`src/rtl/top_bus_pkg.sv`:
```
// rtl/top_bus_pkg.sv - shared bus encodings, field widths and arbiter state type
package top_bus_pkg;

    localparam logic [1:0] TRANS_IDLE   = 2'd0;
    localparam logic [1:0] TRANS_BUSY   = 2'd1;
    localparam logic [1:0] TRANS_NONSEQ = 2'd2;
    localparam logic [1:0] TRANS_SEQ    = 2'd3;

    localparam int ADDR_W = 32;
    localparam int DATA_W = 32;

    typedef enum logic [0:0] {
        ST_IDLE = 1'b0,
        ST_BUSY = 1'b1
    } arb_state_t;

endpackage

```
`src/rtl/top_bus_arb_if.sv`:
```
// rtl/top_bus_arb_if.sv - requester-side and target-side bus signals of the arbiter
interface top_bus_arb_if
    import top_bus_pkg::*;
#(
    parameter int num_p = 2
);

    logic [num_p*2-1:0]      req_trans_i;
    logic [num_p*ADDR_W-1:0] req_addr_i;
    logic [num_p-1:0]        req_write_i;
    logic [num_p*DATA_W-1:0] req_wdata_i;
    logic [num_p-1:0]        req_ready_o;
    logic [num_p-1:0]        req_resp_o;
    logic [DATA_W-1:0]       req_rdata_o;

    logic [1:0]              bus_trans_o;
    logic [ADDR_W-1:0]       bus_addr_o;
    logic                    bus_write_o;
    logic [DATA_W-1:0]       bus_wdata_o;
    logic                    bus_ready_i;
    logic                    bus_resp_i;
    logic [DATA_W-1:0]       bus_rdata_i;

    modport slave (
        input  req_trans_i, req_addr_i, req_write_i, req_wdata_i,
        output req_ready_o, req_resp_o, req_rdata_o,
        output bus_trans_o, bus_addr_o, bus_write_o, bus_wdata_o,
        input  bus_ready_i, bus_resp_i, bus_rdata_i
    );

    modport master (
        output req_trans_i, req_addr_i, req_write_i, req_wdata_i,
        input  req_ready_o, req_resp_o, req_rdata_o,
        input  bus_trans_o, bus_addr_o, bus_write_o, bus_wdata_o,
        output bus_ready_i, bus_resp_i, bus_rdata_i
    );

endinterface

```
`src/rtl/top_rr_pick.sv`:
```
// rtl/top_rr_pick.sv - combinational round-robin picker: first requester after last, wrapping
module top_rr_pick #(
    parameter int num_p = 2,
    parameter int idx_w = (num_p > 1) ? $clog2(num_p) : 1
) (
    input  logic [num_p-1:0] req,
    input  logic [idx_w-1:0] last,
    output logic [num_p-1:0] gnt,
    output logic [idx_w-1:0] idx
);

    always_comb begin
        int               cand;
        logic [idx_w-1:0] c;
        logic             found;
        cand  = 0;
        c     = '0;
        found = 1'b0;
        gnt   = '0;
        idx   = '0;
        // Visit last+1, last+2, ... so the previous winner is checked last.
        for (int i = 1; i <= num_p; i++) begin
            cand = (int'(last) + i) % num_p;
            c    = idx_w'(cand);
            if (!found && req[c]) begin
                found  = 1'b1;
                gnt[c] = 1'b1;
                idx    = c;
            end
        end
    end

endmodule

```
`src/rtl/top_bus_arb.sv`:
```
// rtl/top_bus_arb.sv - round-robin bus arbiter, one transfer per grant; watchdog under TOP_BUS_ARB_TOUT_EN
module top_bus_arb
    import top_bus_pkg::*;
#(
    parameter int num_p  = 2,
    parameter int tout_p = 255
) (
    input  logic             main_clk_i,
    input  logic             main_rst_i,
    top_bus_arb_if.slave     bus,
    output logic [num_p-1:0] grant_o,
    output logic             tout_o
);

    localparam int IDX_W = $clog2(num_p);

    arb_state_t       state_q, state_d;
    logic [num_p-1:0] grant_q, grant_d;
    logic [IDX_W-1:0] idx_q, idx_d;
    logic [IDX_W-1:0] last_q, last_d;
    logic [num_p-1:0] req_vec;
    logic [num_p-1:0] pick_gnt;
    logic [IDX_W-1:0] pick_idx;
    logic             busy;
    logic             tout_hit;
    logic             done;

    always_comb begin
        req_vec = '0;
        for (int k = 0; k < num_p; k++) begin
            req_vec[k] = (bus.req_trans_i[2*k +: 2] != TRANS_IDLE);
        end
    end

    top_rr_pick #(
        .num_p (num_p),
        .idx_w (IDX_W)
    ) u_pick (
        .req  (req_vec),
        .last (last_q),
        .gnt  (pick_gnt),
        .idx  (pick_idx)
    );

    assign busy = (state_q == ST_BUSY);

`ifdef TOP_BUS_ARB_TOUT_EN
    logic [15:0] cnt_q;

    // Held at zero outside BUSY, so every transfer starts counting from zero.
    always_ff @(posedge main_clk_i) begin
        if (main_rst_i || !busy) begin
            cnt_q <= '0;
        end else if (!bus.bus_ready_i) begin
            cnt_q <= cnt_q + 16'd1;
        end
    end

    assign tout_hit = busy && !bus.bus_ready_i && (cnt_q == 16'(tout_p - 1));
`else
    assign tout_hit = 1'b0;
`endif

    assign tout_o  = tout_hit;
    assign done    = busy && (bus.bus_ready_i || tout_hit);
    assign grant_o = grant_q;

    always_comb begin
        bus.bus_trans_o = TRANS_IDLE;
        bus.bus_addr_o  = '0;
        bus.bus_write_o = 1'b0;
        bus.bus_wdata_o = '0;
        for (int k = 0; k < num_p; k++) begin
            if (busy && grant_q[k]) begin
                bus.bus_trans_o = bus.req_trans_i[2*k +: 2];
                bus.bus_addr_o  = bus.req_addr_i[ADDR_W*k +: ADDR_W];
                bus.bus_write_o = bus.req_write_i[k];
                bus.bus_wdata_o = bus.req_wdata_i[DATA_W*k +: DATA_W];
            end
        end
    end

    // An abort reports an error with zero data; a late target response is never routed.
    assign bus.req_ready_o = done ? grant_q : '0;
    assign bus.req_resp_o  = (done && (bus.bus_resp_i || tout_hit)) ? grant_q : '0;
    assign bus.req_rdata_o = (busy && bus.bus_ready_i) ? bus.bus_rdata_i : '0;

    always_comb begin
        state_d = state_q;
        grant_d = grant_q;
        idx_d   = idx_q;
        last_d  = last_q;
        if (state_q == ST_IDLE) begin
            if (|req_vec) begin
                state_d = ST_BUSY;
                grant_d = pick_gnt;
                idx_d   = pick_idx;
            end
        end else begin
            if (done) begin
                state_d = ST_IDLE;
                grant_d = '0;
                last_d  = idx_q;
            end
        end
    end

    always_ff @(posedge main_clk_i) begin
        if (main_rst_i) begin
            state_q <= ST_IDLE;
            grant_q <= '0;
            idx_q   <= '0;
            last_q  <= IDX_W'(num_p - 1);
        end else begin
            state_q <= state_d;
            grant_q <= grant_d;
            idx_q   <= idx_d;
            last_q  <= last_d;
        end
    end

endmodule

```
`src/flat_wrapper.sv`:
```
// flat-port wrapper written by rule: the top's interface ports become plain ports
module top_bus_arb_flat import top_bus_pkg::*;
#(
    parameter int num_p  = 2,
    parameter int tout_p = 255
)
  (main_clk_i, main_rst_i, grant_o, tout_o, bus_req_trans_i, bus_req_addr_i, bus_req_write_i, bus_req_wdata_i, bus_req_ready_o, bus_req_resp_o, bus_req_rdata_o, bus_bus_trans_o, bus_bus_addr_o, bus_bus_write_o, bus_bus_wdata_o, bus_bus_ready_i, bus_bus_resp_i, bus_bus_rdata_i);
  top_bus_arb_if #(.num_p(num_p)) bus_i ();
  input  logic main_clk_i;
  input  logic main_rst_i;
  output logic [num_p-1:0] grant_o;
  output logic tout_o;
  input wire logic [$bits(bus_i.req_trans_i)-1:0] bus_req_trans_i;
  input wire logic [$bits(bus_i.req_addr_i)-1:0] bus_req_addr_i;
  input wire logic [$bits(bus_i.req_write_i)-1:0] bus_req_write_i;
  input wire logic [$bits(bus_i.req_wdata_i)-1:0] bus_req_wdata_i;
  output wire logic [$bits(bus_i.req_ready_o)-1:0] bus_req_ready_o;
  output wire logic [$bits(bus_i.req_resp_o)-1:0] bus_req_resp_o;
  output wire logic [$bits(bus_i.req_rdata_o)-1:0] bus_req_rdata_o;
  output wire logic [$bits(bus_i.bus_trans_o)-1:0] bus_bus_trans_o;
  output wire logic [$bits(bus_i.bus_addr_o)-1:0] bus_bus_addr_o;
  output wire logic [$bits(bus_i.bus_write_o)-1:0] bus_bus_write_o;
  output wire logic [$bits(bus_i.bus_wdata_o)-1:0] bus_bus_wdata_o;
  input wire logic [$bits(bus_i.bus_ready_i)-1:0] bus_bus_ready_i;
  input wire logic [$bits(bus_i.bus_resp_i)-1:0] bus_bus_resp_i;
  input wire logic [$bits(bus_i.bus_rdata_i)-1:0] bus_bus_rdata_i;
  assign bus_i.req_trans_i = bus_req_trans_i;
  assign bus_i.req_addr_i = bus_req_addr_i;
  assign bus_i.req_write_i = bus_req_write_i;
  assign bus_i.req_wdata_i = bus_req_wdata_i;
  assign bus_req_ready_o = bus_i.req_ready_o;
  assign bus_req_resp_o = bus_i.req_resp_o;
  assign bus_req_rdata_o = bus_i.req_rdata_o;
  assign bus_bus_trans_o = bus_i.bus_trans_o;
  assign bus_bus_addr_o = bus_i.bus_addr_o;
  assign bus_bus_write_o = bus_i.bus_write_o;
  assign bus_bus_wdata_o = bus_i.bus_wdata_o;
  assign bus_i.bus_ready_i = bus_bus_ready_i;
  assign bus_i.bus_resp_i = bus_bus_resp_i;
  assign bus_i.bus_rdata_i = bus_bus_rdata_i;
  top_bus_arb #(.num_p(num_p), .tout_p(tout_p)) u_core (.main_clk_i(main_clk_i), .main_rst_i(main_rst_i), .bus(bus_i), .grant_o(grant_o), .tout_o(tout_o));
endmodule
```
`config.mk`:
```
export PLATFORM = asap7
export DESIGN_NAME = top_bus_arb_flat
export DESIGN_NICKNAME = d
export VERILOG_FILES = /design/src/rtl/top_bus_pkg.sv /design/src/rtl/top_bus_arb_if.sv /design/src/rtl/top_rr_pick.sv /design/src/rtl/top_bus_arb.sv /design/src/flat_wrapper.sv
export SDC_FILE = /design/constraint.sdc
export NUM_CORES = 1
export LEC_CHECK = 0
export BUFFER_PORTS_ARGS = -buffer_cell BUFx4_ASAP7_75t_R
export CORE_MARGIN = 1
export CORE_UTILIZATION = 26
export CORNER = BC
export CTS_BUF_LIST = BUFx8_ASAP7_75t_R
export DETAILED_ROUTE_END_ITERATION = 6
export PLACE_DENSITY = 0.81
export SLEW_MARGIN = 20
export SYNTH_ARGS = -nofsm -noshare
export SYNTH_HDL_FRONTEND = slang
export SYNTH_HIERARCHICAL = 1
export SYNTH_MINIMUM_KEEP_SIZE = 0
export SYNTH_SLANG_ARGS = --single-unit
```
`constraint.sdc`:
```
# times in ps, capacitances in fF
create_clock -name main_clk_i -period 130 [get_ports main_clk_i]
set_input_delay 0 -clock main_clk_i [delete_from_list [all_inputs] [get_ports main_clk_i]]
set_output_delay 0 -clock main_clk_i [all_outputs]
set_load 2 [all_outputs]
```
Word-level counts from Yosys, hierarchy flattened

Index checks and enable logic that the tools add are counted.

Word-level logic and storage cells: 58
Output and inout bits: 106
Bits in read-only memories: 0
Latch bits: 0
Bits in registers: 5
Memories: 0
Bits of input ports: 170
Bits in writable memories: 0

Add/subtract/negate cells: 2
Multipliers: 0
Divide/modulo/power cells: 0
Reductions and logical operators: 15
Shift operators: 0
Equal/unequal tests: 1
Order comparisons: 4
Mux-type cells: 30
Bitwise operators: 2

Operators by type and width:

| cell                  | number |
|---|---|
| $mux W32              | 5 |
| $mux W2               | 9 |
| $mux W1               | 14 |
| $logic_and A1 B1 Y1   | 7 |
| $reduce_and A2 Y1     | 3 |
| $reduce_bool A2 Y1    | 3 |
| $lt A1 B2 Y1 const B  | 2 |
| $add A1 B1 Y1 const B | 2 |
| $demux W1 S1          | 2 |
| $ge A1 B1 Y1 const B  | 2 |
| $ne A2 B2 Y1 const B  | 1 |
| $or A2 B2 Y2          | 1 |
| $reduce_or A2 Y1      | 1 |
| $logic_not A1 Y1      | 1 |
| $not A1 Y1            | 1 |

Longest topological paths before layout

Gate-level depths: netlist (run 1).

Depth in word-level cells: 10
Gate-level depth with buffers: 6

Hierarchy

The synthesis (run 1) kept the hierarchy.

By module, submodules not included:

| module      | times used | cells an instance | area an instance (um^2) |
|---|---|---|---|
| top_bus_arb | 1          | 165               | 17.919 |
| top_rr_pick | 1          | 4                 | 0.350 |

Worst setup path after synthesis (run 1)

OpenSTA, ideal clock, no wires.

Path kind: register to output
Start: reg u_core.state_q, in the netlist u_core/busy
End: out bus_bus_addr_o[23]
Required time: 130.0 ps
Arrival time: 135.2 ps
Path buffers: 3
Slack: -5.2 ps
Stages on the path, launching flop included: 7
Cells stage by stage: DFFHQNx1 -> BUFx6f -> INVx4 -> AND3x4 -> BUFx12f -> BUFx12f -> AO32x2

Longest elaborated chain between the ends: 3
Elaborated cells on any way between the ends: 4

RTL lines:

| element                | RTL line           | text |
|---|---|---|
| from (decl)            | top_bus_arb.sv:17  | `arb_state_t state_q, state_d;` |
| from (signal assigned) | top_bus_arb.sv:115 | `state_q <= state_d;` |
| $logic_and A1 B1 Y1    | top_bus_arb.sv:74  | `if (busy && grant_q[k]) begin` |
| $mux W32               | top_bus_arb.sv:74  |  |
| $mux W32 (*)           | top_bus_arb.sv:74  |  |
| to (decl)              | flat_wrapper.sv:21 | `output wire logic [$bits(bus_i.bus_addr_o)-1:0] bus_bus_addr_o;` |

Mark *: on every way between the ends. The rest lies on a longest branch, timed or not.

Final worst setup path (run 1)

Start: reg u_core.state_q, in the netlist u_core/busy
End: out bus_bus_wdata_o[30]

Longest elaborated chain between the ends: 3
Elaborated cells on any way between the ends: 4

RTL lines:

| element             | RTL line           | text |
|---|---|---|
| $logic_and A1 B1 Y1 | top_bus_arb.sv:74  |  |
| $mux W32            | top_bus_arb.sv:74  |  |
| $mux W32 (*)        | top_bus_arb.sv:74  |  |
| to (decl)           | flat_wrapper.sv:23 | `output wire logic [$bits(bus_i.bus_wdata_o)-1:0] bus_bus_wdata_o;` |

Marked as above.

==> results of run 1 <==
power breakdown:
part / leakage, nW / internal [W] / switching (W)
Clock: 0.473 / 0.000105 / 0.0000278
Sequential: 0.815 / 0.0000649 / 0.00000363
Combinational: 37.3 / 0.000323 / 0.000171
Total: 38.5 / 0.000493 / 0.000203
synthesized netlist by cell type (all sizes together):
library cell / instances
AO21: 5
OA211: 3
AND2: 2
TIELO: 1
OA21: 3
OR4: 1
INV: 8
AND4: 2
OR3: 1
NAND2: 1
BUF: 32
AO32: 67
AOI21: 1
AND3: 35
OR2: 2
DFFHQN: 5
sequential cells by signal, indices dropped and copies added, names as in the netlist:
register	cells
u_core/busy	1
u_core/grant_o	2
u_core/idx_q	1
u_core/last_q	1
critical path: cells and delay by family (launching register included):
family                 cells  cell delay (ps)
buffers and inverters      3               42
AO/OA/AOI/OAI              1               25
flip-flops                 1               45
AND/OR/NAND/NOR            1               27
repair_timing:
item	4_1_cts	5_1_grt
resized for setup	66	25
setup endpoints to repair	104	105
hold buffers	2	0
setup buffers	0	1
cloned	5	0
endpoints found under the hold margin	1	0
pin swaps	0	6
kinds of logic (layout without fill, tap and decap cells):
kind of cell / count (synthesis) / in the layout / synth area share
buf+inv: 40 / 309 / 0.1971
other cells: 1 / 1 / 0.002394
compound gates: 79 / 79 / 0.5012
flops: 5 / 5 / 0.07981
simple gates: 44 / 45 / 0.2195
metal layers:
| metal | global-route usage | wire [µm] |
|---|---|---|
| M2 | 0.2555 | 384 |
| M4 | 0.08591 | 183 |
| M7 | 0 | 0 |
| M3 | 0.2218 | 508 |
| M5 | 0.09516 | 160 |
| M6 | 0 | 0 |
layout make-up:
| cell class | count | area (µm²) |
|---|---|---|
| Clock inverter | 1 | 0.04374 |
| Clock buffer | 3 | 0.5249 |
| Tie cell | 1 | 0.04374 |
| Multi-Input combinational cell | 124 | 13.37 |
| Sequential cell | 5 | 1.473 |
| Inverter | 8 | 0.4666 |
| Timing Repair Buffer | 297 | 32.00 |
| Tap cell | 60 | 1.750 |
| Fill cell | 372 | 17.69 |
path summary, 6_finish.rpt:
kind / cells past startpoint / end / startpoint
max: 5 / bus_bus_wdata_o[30] / u_core/busy
min: 4 / u_core/last_q / main_rst_i
min reg2reg: 3 / u_core/last_q / u_core/last_q
max reg2reg: 4 / u_core/last_q / u_core/busy
through the flow:
step / utilization / worst slack [ps]
after CTS: 0.7271 / -42.82
after floorplan: - / -5.187
after detailed placement: 0.6894 / -10.71
final: 0.7374 / -43.33
after global routing: 0.7374 / -47.77
after global placement: 0.6894 / -8.631
==> impl_summary.txt, run 1 <==
----------------------------------------------------
[Finish]
  Final Net Count ... 610
  Cell Count, Final, Fillers Out ... 499
  Fraction of layout instances using a drive strength above 1 ... 0.7426
  Most used cells in the layout excluding fill and tap cells ... BUFx4_ASAP7_75t_R (215), BUFx4f_ASAP7_75t_R (60), AO32x1_ASAP7_75t_R (58)
  Number of antenna cells inserted ... 0
  Final instance area ... 49.67 µm²
  Area overhead of the layout relative to synthesis ... 171.9%
  Most frequent standard cell in the layout excluding fill and tap cells ... BUFx4_ASAP7_75t_R

[Timing]
  Max-slew violations ... 0
  Setup repair after global routing missed its margin ... yes
  Clock skew ... 0.3646 ps
  Remaining max-slew budget at the tightest pin ... 0.8205
  Maximum operating frequency ... 5769 MHz
  Accumulated negative setup slack ... -3967 ps
  Setup ws final ... -43.33 ps
  Final setup viols ... 104
  Final hold violation count ... 0
  Slew of the pin with the lowest slew margin ... 57.43 ps
  Min Clock Period, post-route ... 173.3 ps
  Fin Hold WS ... 12.13 ps
  Final worst-path cycle share ... 1.333

[Place]
  Number of placed instances, taps included ... 487
  Number of buffers inserted by port buffering ... 274
  Post-detailed-placement cell area ... 46.44 µm²
  Placer congestion estimate ... 0.6307
  Post-detailed-placement half-perimeter wirelength ... 1024 µm

[Synthesis]
  Flops & latches, synth ... 5
  Yosys cell types ... 23
  Area share of the largest cell type after synthesis ... 0.3703
  Post-synthesis sequential area ratio ... 0.07981
  Post-Syn Area ... 18.27 µm²
  Post-synthesis instance total ... 169
  Mean area per synthesized cell ... 0.1081 µm²
  Synth warnings ... 34
  Post-synth net total ... 339
  Library cell with the largest summed area after synthesis ... AO32x1_ASAP7_75t_R
  Biggest area contributors in the synthesized netlist ... AO32x1_ASAP7_75t_R (37%), AND3x1_ASAP7_75t_R (16%), BUFx2_ASAP7_75t_R (10%)

[CTS]
  Largest buffer count on any clock path ... 2
  CTS root buf ... BUFx8_ASAP7_75t_R
  Clock tree from TritonCTS ... built
  CTS buffer count ... 3
  Sink Count ... 5
  Clock Pin Slew Worst Setup and Hold Paths ... 7 ps
  Clock latency reported for the late side of the worst-skew pair ... 31 ps
  H-tree levels ... 1

[Die]
  Die Span X ... 10.38 µm
  Area enclosed by the die boundary ... 107.8 µm²
  Placement Rows ... 30
  Starting density of the core ... 0.2712
  Core Footprint ... 67.36 µm²
  I/O pin total ... 276
  Die span in y ... 10.38 µm

[Worst setup path]
  Data arrival, critical path ... 173 ps
  Highest cell delay on the worst timing path ... 45 ps
  Crit path required time ... 130 ps
  Category of the critical setup timing path ... register to output port
  Kind of end point of the critical path ... output port
  CP Cell Sequence ... INVx4, AND3x4, BUFx12f, AO32x1, BUFx4f
  Slowest stage cell on the critical path ... DFFHQNx1_ASAP7_75t_R
  Register-to-register setup slack ... -1 ps
  Maximum fanout count along the critical path ... 9
  Worst setup SP type ... register

[Drt]
  DR vias ... 3504
  Pre-antenna DRT Iters ... 4
  First-iteration detailed-routing DRC count ... 138
  Final wirelength ... 1236 µm
  Detail Route Antenna Nets ... 0
  Average vias per placed instance ... 7.022
  Residual DRC count ... 0
  Wire length per cell after detailed routing ... 2.477 µm

[Power and ir drop]
  Power density over the cells ... 14010 nW/µm²
  Total Power ... 0.0006960 W
  Leakage power of the design ... 38.54 nW
  Worst vdd ir ... 4845 µV

[Outcome]
  Violated checks ... setup timing
  Outcome ... finished with violations

[Global routing]
  Pin count of the biggest net entering global routing ... 37
  Grt total ovfl ... 0
  Total global routing track utilization ... 0.1322
  First-pass GRT wire length ... 1798 µm
  Vias in the first global route ... 3278

[Min path]
  Tightest Hold Check Type ... input port to register

[Flow run]
  Max_cap viols ... 0

----------------------------------------------------
Power figures use the tool's default switching activity.
==> inputs of run 2 (changes only) <==
--- a/config.mk
+++ b/config.mk
@@ -6,12 +6,15 @@
 export NUM_CORES = 1
 export LEC_CHECK = 0
 export BUFFER_PORTS_ARGS = -buffer_cell BUFx4_ASAP7_75t_R
+export CELL_PAD_IN_SITES_DETAIL_PLACEMENT = 0
+export CELL_PAD_IN_SITES_GLOBAL_PLACEMENT = 1
 export CORE_MARGIN = 1
-export CORE_UTILIZATION = 26
+export CORE_UTILIZATION = 15
 export CORNER = BC
 export CTS_BUF_LIST = BUFx8_ASAP7_75t_R
 export DETAILED_ROUTE_END_ITERATION = 6
-export PLACE_DENSITY = 0.81
+export GPL_TIMING_DRIVEN = 0
+export PLACE_DENSITY = 0.8
 export SLEW_MARGIN = 20
 export SYNTH_ARGS = -nofsm -noshare
 export SYNTH_HDL_FRONTEND = slang
==> run 2 against run 1 <==
- the run still ends with setup timing unresolved
- wire length rose by 3.8%
- via count hardly changed
- fmax is 6.5% lower
- clock power about the same
- non-clock buffer count up 22
- combinational power rose by 6.3%
- clock-buffer cell count unchanged
- setup slack got worse by 12 ps
- utilization shrank 30 points
- largest cell class unchanged
==> impl_summary.txt, run 2 (synthesis results as in run 1) <==
----------------------------------------------------
[Finish]
  Final instance area ... 52.34 µm² (was 49.67 µm²)
  Final Net Count ... 631 (was 610)
  Area overhead of the layout relative to synthesis ... 186.5% (was 171.9%)
  Fillcell total ... 605 (was 372)
  Utilization of the core after routing ... 0.4421 (was 0.7374)
  Most frequent standard cell in the layout excluding fill and tap cells ... BUFx4_ASAP7_75t_R (unchanged)
  Most used cells in the layout excluding fill and tap cells ... BUFx4_ASAP7_75t_R (232), AO32x1_ASAP7_75t_R (58), AND3x1_ASAP7_75t_R (33) (was BUFx4_ASAP7_75t_R (215), BUFx4f_ASAP7_75t_R (60), AO32x1_ASAP7_75t_R (58))
  Number of antenna cells inserted ... 0 (unchanged)
  Max reg flops ... 2 (unchanged)
  Fraction of layout instances using a drive strength above 1 ... 0.7543 (was 0.7426)

[Die]
  I/O pin total ... 276 (unchanged)
  Placement Rows ... 40 (was 30)
  Starting density of the core ... 0.1543 (was 0.2712)
  Die Span X ... 13.04 µm (was 10.38 µm)
  Die span in y ... 13.04 µm (was 10.38 µm)
  Area enclosed by the die boundary ... 169.9 µm² (was 107.8 µm²)
  Core Footprint ... 118.4 µm² (was 67.36 µm²)

[Timing]
  Final hold violation count ... 0 (unchanged)
  Final setup viols ... 104 (unchanged)
  Min Clock Period, post-route ... 185.3 ps (was 173.3 ps)
  Clock skew ... 0.4147 ps (was 0.3646 ps)
  Maximum operating frequency ... 5396 MHz (was 5769 MHz)
  Final worst-path cycle share ... 1.426 (was 1.333)
  Setup repair after global routing missed its margin ... yes (unchanged)
  Slew of the pin with the lowest slew margin ... 30.72 ps (was 57.43 ps)
  Setup ws final ... -55.34 ps (was -43.33 ps)
  Fin Hold WS ... 6.728 ps (was 12.13 ps)
  Remaining max-slew budget at the tightest pin ... 0.9040 (was 0.8205)
  Max-slew violations ... 0 (unchanged)

[CTS]
  H-tree levels ... 1 (unchanged)
  Clock Pin Slew Worst Setup and Hold Paths ... 7 ps (about the same)
  Clock tree from TritonCTS ... built (unchanged)
  CTS buffer count ... 3 (unchanged)
  Sink Count ... 5 (unchanged)
  CTS root buf ... BUFx8_ASAP7_75t_R (unchanged)
  Clock latency reported for the late side of the worst-skew pair ... 31 ps (about the same)
  Largest buffer count on any clock path ... 2 (unchanged)

[Worst setup path]
  Data arrival, critical path ... 185 ps (was 173 ps)
  CP delay by family, top ... buffers and inverters (was flip-flops)
  Highest cell delay on the worst timing path ... 38 ps (was 45 ps)
  CP Cell Sequence ... BUFx6f, INVx5, AND3x4, BUFx12f, BUFx12f, AO32x2, BUFx6f (was INVx4, AND3x4, BUFx12f, AO32x1, BUFx4f)
  Slowest stage cell on the critical path ... DFFHQNx1_ASAP7_75t_R (unchanged)
  Worst setup SP type ... register (unchanged)
  Kind of end point of the critical path ... output port (unchanged)
  Category of the critical setup timing path ... register to output port (unchanged)
  Maximum fanout count along the critical path ... 5 (was 9)
  Buffers and inverters on the worst path ... 5 (was 3)
  Crit path required time ... 130 ps (about the same)

[Drt]
  Residual DRC count ... 0 (unchanged)
  Top routing layer used ... M6 (was M5)
  DR vias ... 3501 (was 3504)
  Pre-antenna DRT Iters ... 4 (unchanged)
  Wire length on M2 ... 428 µm (was 384 µm)
  Final wirelength ... 1283 µm (was 1236 µm)
  Detail Route M3 WL ... 516 µm (was 508 µm)
  Detail Route Antenna Nets ... 0 (unchanged)
  Wire length per cell after detailed routing ... 2.376 µm (was 2.477 µm)
  First-iteration detailed-routing DRC count ... 98 (was 138)
  Average vias per placed instance ... 6.483 (was 7.022)
  Routed length on M4 ... 221 µm (was 183 µm)

[Power and ir drop]
  Leakage power of the design ... 40.44 nW (was 38.54 nW)
  Worst vdd ir ... 6143 µV (was 4845 µV)
  Power density over the cells ... 13860 nW/µm² (was 14010 nW/µm²)

[Place]
  Placer congestion estimate ... 0.6382 (was 0.6307)
  Post-detailed-placement cell area ... 48.48 µm² (was 46.44 µm²)
  Post-detailed-placement half-perimeter wirelength ... 1069 µm (was 1024 µm)
  Number of buffers inserted by port buffering ... 273 (was 274)

[Global routing]
  Total global routing track utilization ... 0.08466 (was 0.1322)
  Pin count of the biggest net entering global routing ... 11 (was 37)
  First-pass GRT wire length ... 1842 µm (was 1798 µm)
  Vias in the first global route ... 3552 (was 3278)
  Grt total ovfl ... 0 (unchanged)

[Outcome]
  Outcome ... finished with violations (unchanged)
  Violated checks ... setup timing (unchanged)

[Min path]
  Tightest Hold Check Type ... input port to register (unchanged)

[Flow run]
  Max_cap viols ... 0 (unchanged)

----------------------------------------------------
==> run 2: worst paths after layout <==
kind / cells after the start / end / slack (ps) / start
hold reg to reg: 3 / u_core/last_q / 61 / u_core/last_q
setup / recovery: 7 / bus_bus_addr_o[24] / -55 / u_core/busy
setup reg to reg: 5 / u_core/busy / 0.4 / u_core/busy
hold / removal: 3 / u_core/last_q / 7 / bus_bus_ready_i
==> run 2: power breakdown <==
| part | leakage, nW | internal, W | total (W) | switching (W) |
|---|---|---|---|---|
| Combinational | 39.2 | 0.000347 | 0.000525 | 0.000178 |
| Clock | 0.473 | 0.000105 | 0.000133 | 0.0000279 |
| Sequential | 0.771 | 0.0000646 | 0.0000670 | 0.00000239 |
==> run 2: per-stage QoR <==
stage	TNS [ps]	worst slack, ps	total power, W	instances
global placement	-1999	-30.64	0.0005475	522
global route	-5400	-61.23	0.0007494	540
CTS	-4727	-54.83	0.0007204	537
floorplan	-111.0	-5.187	0.0002503	169
detailed placement	-2105	-31.39	0.0005496	522
finish	-4819	-55.34	0.0007256	540
==> run 2: worst reg2reg max path, stage by stage (launching register included) <==
cell and delay (ps):
DFFHQNx1_ASAP7_75t_R 36, BUFx6f_ASAP7_75t_R 16, INVx5_ASAP7_75t_R 6, BUFx3_ASAP7_75t_R 21
BUFx4f_ASAP7_75t_R 23, OA21x2_ASAP7_75t_R 18
==> run 2: timing repair <==
action	CTS	global route
hold buffers	2	0
setup buffers	3	3
endpoints found under the setup margin	106	105
pin swaps	4	4
gates resized for setup	81	10
gates cloned	6	0
hold endpoints to repair	1	0
==> run 2: metal layers <==
layer,global-route usage,vias up
M7,0,-
M1,-,1304
M6,0,0
M3,0.1562,366
M4,0.05643,129
M5,0.03762,4
M2,0.1681,1698
==> run 2: cell type report <==
cell class	count	area (µm²)	area share
Buffer	32	3.674	0.07019
Clock buffer	3	0.5249	0.01003
Clock inverter	1	0.04374	0.0008357
Inverter	8	0.4666	0.008914
Multi-Input combinational cell	123	13.28	0.2538
Sequential cell	5	1.458	0.02786
Tap cell	80	2.333	0.04457
Tie cell	1	0.04374	0.0008357
Timing Repair Buffer	287	30.52	0.5830
==> inputs of run 3 (changes only) <==
--- a/config.mk
+++ b/config.mk
@@ -15,6 +15,7 @@
 export DETAILED_ROUTE_END_ITERATION = 6
 export GPL_TIMING_DRIVEN = 0
 export PLACE_DENSITY = 0.8
+export SKIP_LAST_GASP = 1
 export SLEW_MARGIN = 20
 export SYNTH_ARGS = -nofsm -noshare
 export SYNTH_HDL_FRONTEND = slang
==> run 3 against run 2 <==
- the run still ends with setup timing unresolved
- total power is 0.29% lower
- setup slack worse by 0.29 ps
- utilization is 0.11 points lower
- clock skew hardly changed
- wire length hardly changed
- clock-buffer cell count stayed put
- via count is 1.5% higher
- critical endpoint unchanged
- largest power group unchanged
- combinational power hardly changed
- fmax is 0.15% lower
==> impl_summary.txt, run 3 (synthesis results as in run 1) <==
----------------------------------------------------
[Finish]
  Final Net Count ... 632 (was 631)
  Most frequent standard cell in the layout excluding fill and tap cells ... BUFx4_ASAP7_75t_R (unchanged)
  Utilization of the core after routing ... 0.4410 (was 0.4421)
  Max reg flops ... 2 (unchanged)
  Most used cells in the layout excluding fill and tap cells ... BUFx4_ASAP7_75t_R (232), AO32x1_ASAP7_75t_R (58), AND3x1_ASAP7_75t_R (33) (unchanged)
  Area overhead of the layout relative to synthesis ... 185.8% (was 186.5%)
  Cell Count, Final, Fillers Out ... 541 (was 540)
  Fraction of layout instances using a drive strength above 1 ... 0.7549 (was 0.7543)
  Final instance area ... 52.21 µm² (was 52.34 µm²)
  Number of antenna cells inserted ... 0 (unchanged)

[Drt]
  DR vias ... 3552 (was 3501)
  Routed length on M4 ... 219 µm (was 221 µm)
  Residual DRC count ... 0 (unchanged)
  Detail Route Antenna Nets ... 0 (unchanged)
  Top routing layer used ... M6 (unchanged)
  Pre-antenna DRT Iters ... 4 (unchanged)
  Wire length on M2 ... 430 µm (was 428 µm)
  First-iteration detailed-routing DRC count ... 96 (was 98)
  Final wirelength ... 1284 µm (was 1283 µm)
  Detail Route M3 WL ... 520 µm (was 516 µm)
  Wire length per cell after detailed routing ... 2.373 µm (was 2.376 µm)
  Average vias per placed instance ... 6.566 (was 6.483)

[Timing]
  Final worst-path cycle share ... 1.428 (was 1.426)
  Clock skew ... 0.4110 ps (was 0.4147 ps)
  Setup repair after global routing missed its margin ... yes (unchanged)
  Final setup viols ... 104 (unchanged)
  Maximum operating frequency ... 5387 MHz (was 5396 MHz)
  Final hold violation count ... 0 (unchanged)
  Max-slew violations ... 0 (unchanged)
  Slew of the pin with the lowest slew margin ... 30.61 ps (was 30.72 ps)
  Setup ws final ... -55.63 ps (was -55.34 ps)
  Remaining max-slew budget at the tightest pin ... 0.9043 (was 0.9040)
  Min Clock Period, post-route ... 185.6 ps (was 185.3 ps)

[Die]
  Area enclosed by the die boundary ... 169.9 µm² (unchanged)
  Starting density of the core ... 0.1543 (unchanged)
  Core Footprint ... 118.4 µm² (unchanged)
  Placement Rows ... 40 (unchanged)
  Die span in y ... 13.04 µm (unchanged)
  Die Span X ... 13.04 µm (unchanged)
  I/O pin total ... 276 (unchanged)

[Worst setup path]
  Category of the critical setup timing path ... register to output port (unchanged)
  Kind of end point of the critical path ... output port (unchanged)
  Data arrival, critical path ... 186 ps (was 185 ps)
  Crit path required time ... 130 ps (about the same)
  Worst setup endpoint ... bus_bus_addr_o[24] (unchanged)
  Worst setup SP type ... register (unchanged)
  Maximum fanout count along the critical path ... 5 (unchanged)
  Critical register-to-register path endpoint ... u_core/grant_o[1] (was u_core/busy)
  CP Launch Point ... u_core/busy (unchanged)
  Register-to-register setup slack ... -1 ps (was 0.4 ps)
  Register-to-Register Path Depth ... 5 (unchanged)
  Launch instance of the worst register-to-register path ... u_core/grant_o[1] (was u_core/busy)

[Power and ir drop]
  Total Power ... 0.0007235 W (was 0.0007256 W)
  Proportion of total power due to net switching ... 0.2878 (was 0.2871)
  Net switching power ... 0.0002082 W (was 0.0002084 W)
  Logic gate share of total power ... 0.723 (was 0.724)
  Worst vdd ir ... 6166 µV (was 6143 µV)
  Fraction of power consumed by the clock network ... 0.184 (about the same)
  Internal Dissipation ... 0.0005152 W (was 0.0005172 W)
  Leakage power of the design ... 40.25 nW (was 40.44 nW)
  Power density over the cells ... 13860 nW/µm² (about the same)
  Proportion of power drawn by flip-flops and latches ... 0.092 (about the same)

[Place]
  Number of buffers inserted by port buffering ... 273 (unchanged)
  Placer congestion estimate ... 0.6382 (unchanged)
  Post-detailed-placement half-perimeter wirelength ... 1069 µm (unchanged)
  Post-detailed-placement cell area ... 48.48 µm² (unchanged)
  Worst slack at placement ... -31.39 ps (unchanged)
  Number of placed instances, taps included ... 522 (unchanged)

[CTS]
  Clock latency reported for the late side of the worst-skew pair ... 31 ps (about the same)
  CTS buffer count ... 3 (unchanged)
  H-tree levels ... 1 (unchanged)
  Clock tree from TritonCTS ... built (unchanged)
  Largest buffer count on any clock path ... 2 (unchanged)
  Clock Pin Slew Worst Setup and Hold Paths ... 7 ps (about the same)
  CTS root buf ... BUFx8_ASAP7_75t_R (unchanged)
  Sink Count ... 5 (unchanged)

[Global routing]
  Vias in the first global route ... 3554 (was 3552)
  Grt total ovfl ... 0 (unchanged)
  Total global routing track utilization ... 0.08475 (was 0.08466)
  Pin count of the biggest net entering global routing ... 11 (unchanged)
  First-pass GRT wire length ... 1843 µm (was 1842 µm)

[Min path]
  Tightest Hold Check Type ... input port to register (unchanged)

[Flow run]
  Max_cap viols ... 0 (unchanged)

[Outcome]
  Outcome ... finished with violations (unchanged)
  Violated checks ... setup timing (unchanged)

----------------------------------------------------
## run 3: cell types whose count changed in the layout (fill, tap and decap cells not counted)
cell                 before  now
BUFx12f_ASAP7_75t_R       5    4
BUFx3_ASAP7_75t_R         5    8
BUFx6f_ASAP7_75t_R       24   23
INVx3_ASAP7_75t_R         1    0
INVx4_ASAP7_75t_R         0    1
## run 3: timing repair
action,CTS,global route
cloned,6,0
resized for setup,78,11
pin swaps,4,0
setup endpoints to repair,106,106
hold buffers,2,0
hold endpoints to repair,1,0
setup buffers,3,5
## run 3: area by class of cell
| class | instances | area [µm²] |
|---|---|---|
| flip-flops and latches | 5 | 1.458 |
| clock inverters | 1 | 0.04374 |
| well taps | 80 | 2.333 |
| plain buffers | 32 | 3.616 |
| fillers | 607 | 66.18 |
| clock buffers | 3 | 0.5249 |
| tie cells | 1 | 0.04374 |
| inverters | 8 | 0.4811 |
| repair buffers | 288 | 30.43 |
| multi-input cells | 123 | 13.28 |
## run 3: power groups by stage
stage          registers, W  logic [W]  clock network (W)
2_1_floorplan     0.0000677   0.000183                  0
3_3_place_gp      0.0000678   0.000480                  0
3_5_place_dp      0.0000678   0.000482                  0
4_1_cts           0.0000670   0.000518           0.000135
5_1_grt           0.0000668   0.000542           0.000138
6_report          0.0000667   0.000523           0.000133
## run 3: layer usage
metal  global-route usage  up-vias
M6                      0        0
M4                0.05643      125
M7                      0        -
M5                0.03762        4
M2                 0.1679     1739
M3                 0.1567      378
M1                      -     1306
## run 3: worst max-delay path, stage by stage (launching register included)
cell	delay [ps]
DFFHQNx1_ASAP7_75t_R	38
BUFx6f_ASAP7_75t_R	15
INVx5_ASAP7_75t_R	5
AND3x4_ASAP7_75t_R	21
BUFx12f_ASAP7_75t_R	16
BUFx6f_ASAP7_75t_R	15
AO32x2_ASAP7_75t_R	27
BUFx6f_ASAP7_75t_R	13
## run 3: metrics by stage
stage | hold slack (ps) | setup TNS, ps
3_5_place_dp | 20.49 | -2105
2_1_floorplan | 1.977 | -111.0
6_report | 6.931 | -4826
3_3_place_gp | 20.05 | -1999
4_1_cts | 6.863 | -4732
5_1_grt | 8.593 | -5382
## run 3: worst min-delay path by stage
| stage | depth (start not counted) | slack (ps) | to | startpoint |
|---|---|---|---|---|
| floorplan | 1 | 2 | u_core/last_q | main_rst_i |
| global placement | 2 | 20 | u_core/last_q | main_rst_i |
| detailed placement | 2 | 20 | u_core/last_q | main_rst_i |
| CTS | 3 | 7 | u_core/last_q | bus_bus_ready_i |
| global route | 3 | 9 | u_core/last_q | bus_bus_ready_i |
| finish | 3 | 7 | u_core/last_q | bus_bus_ready_i |
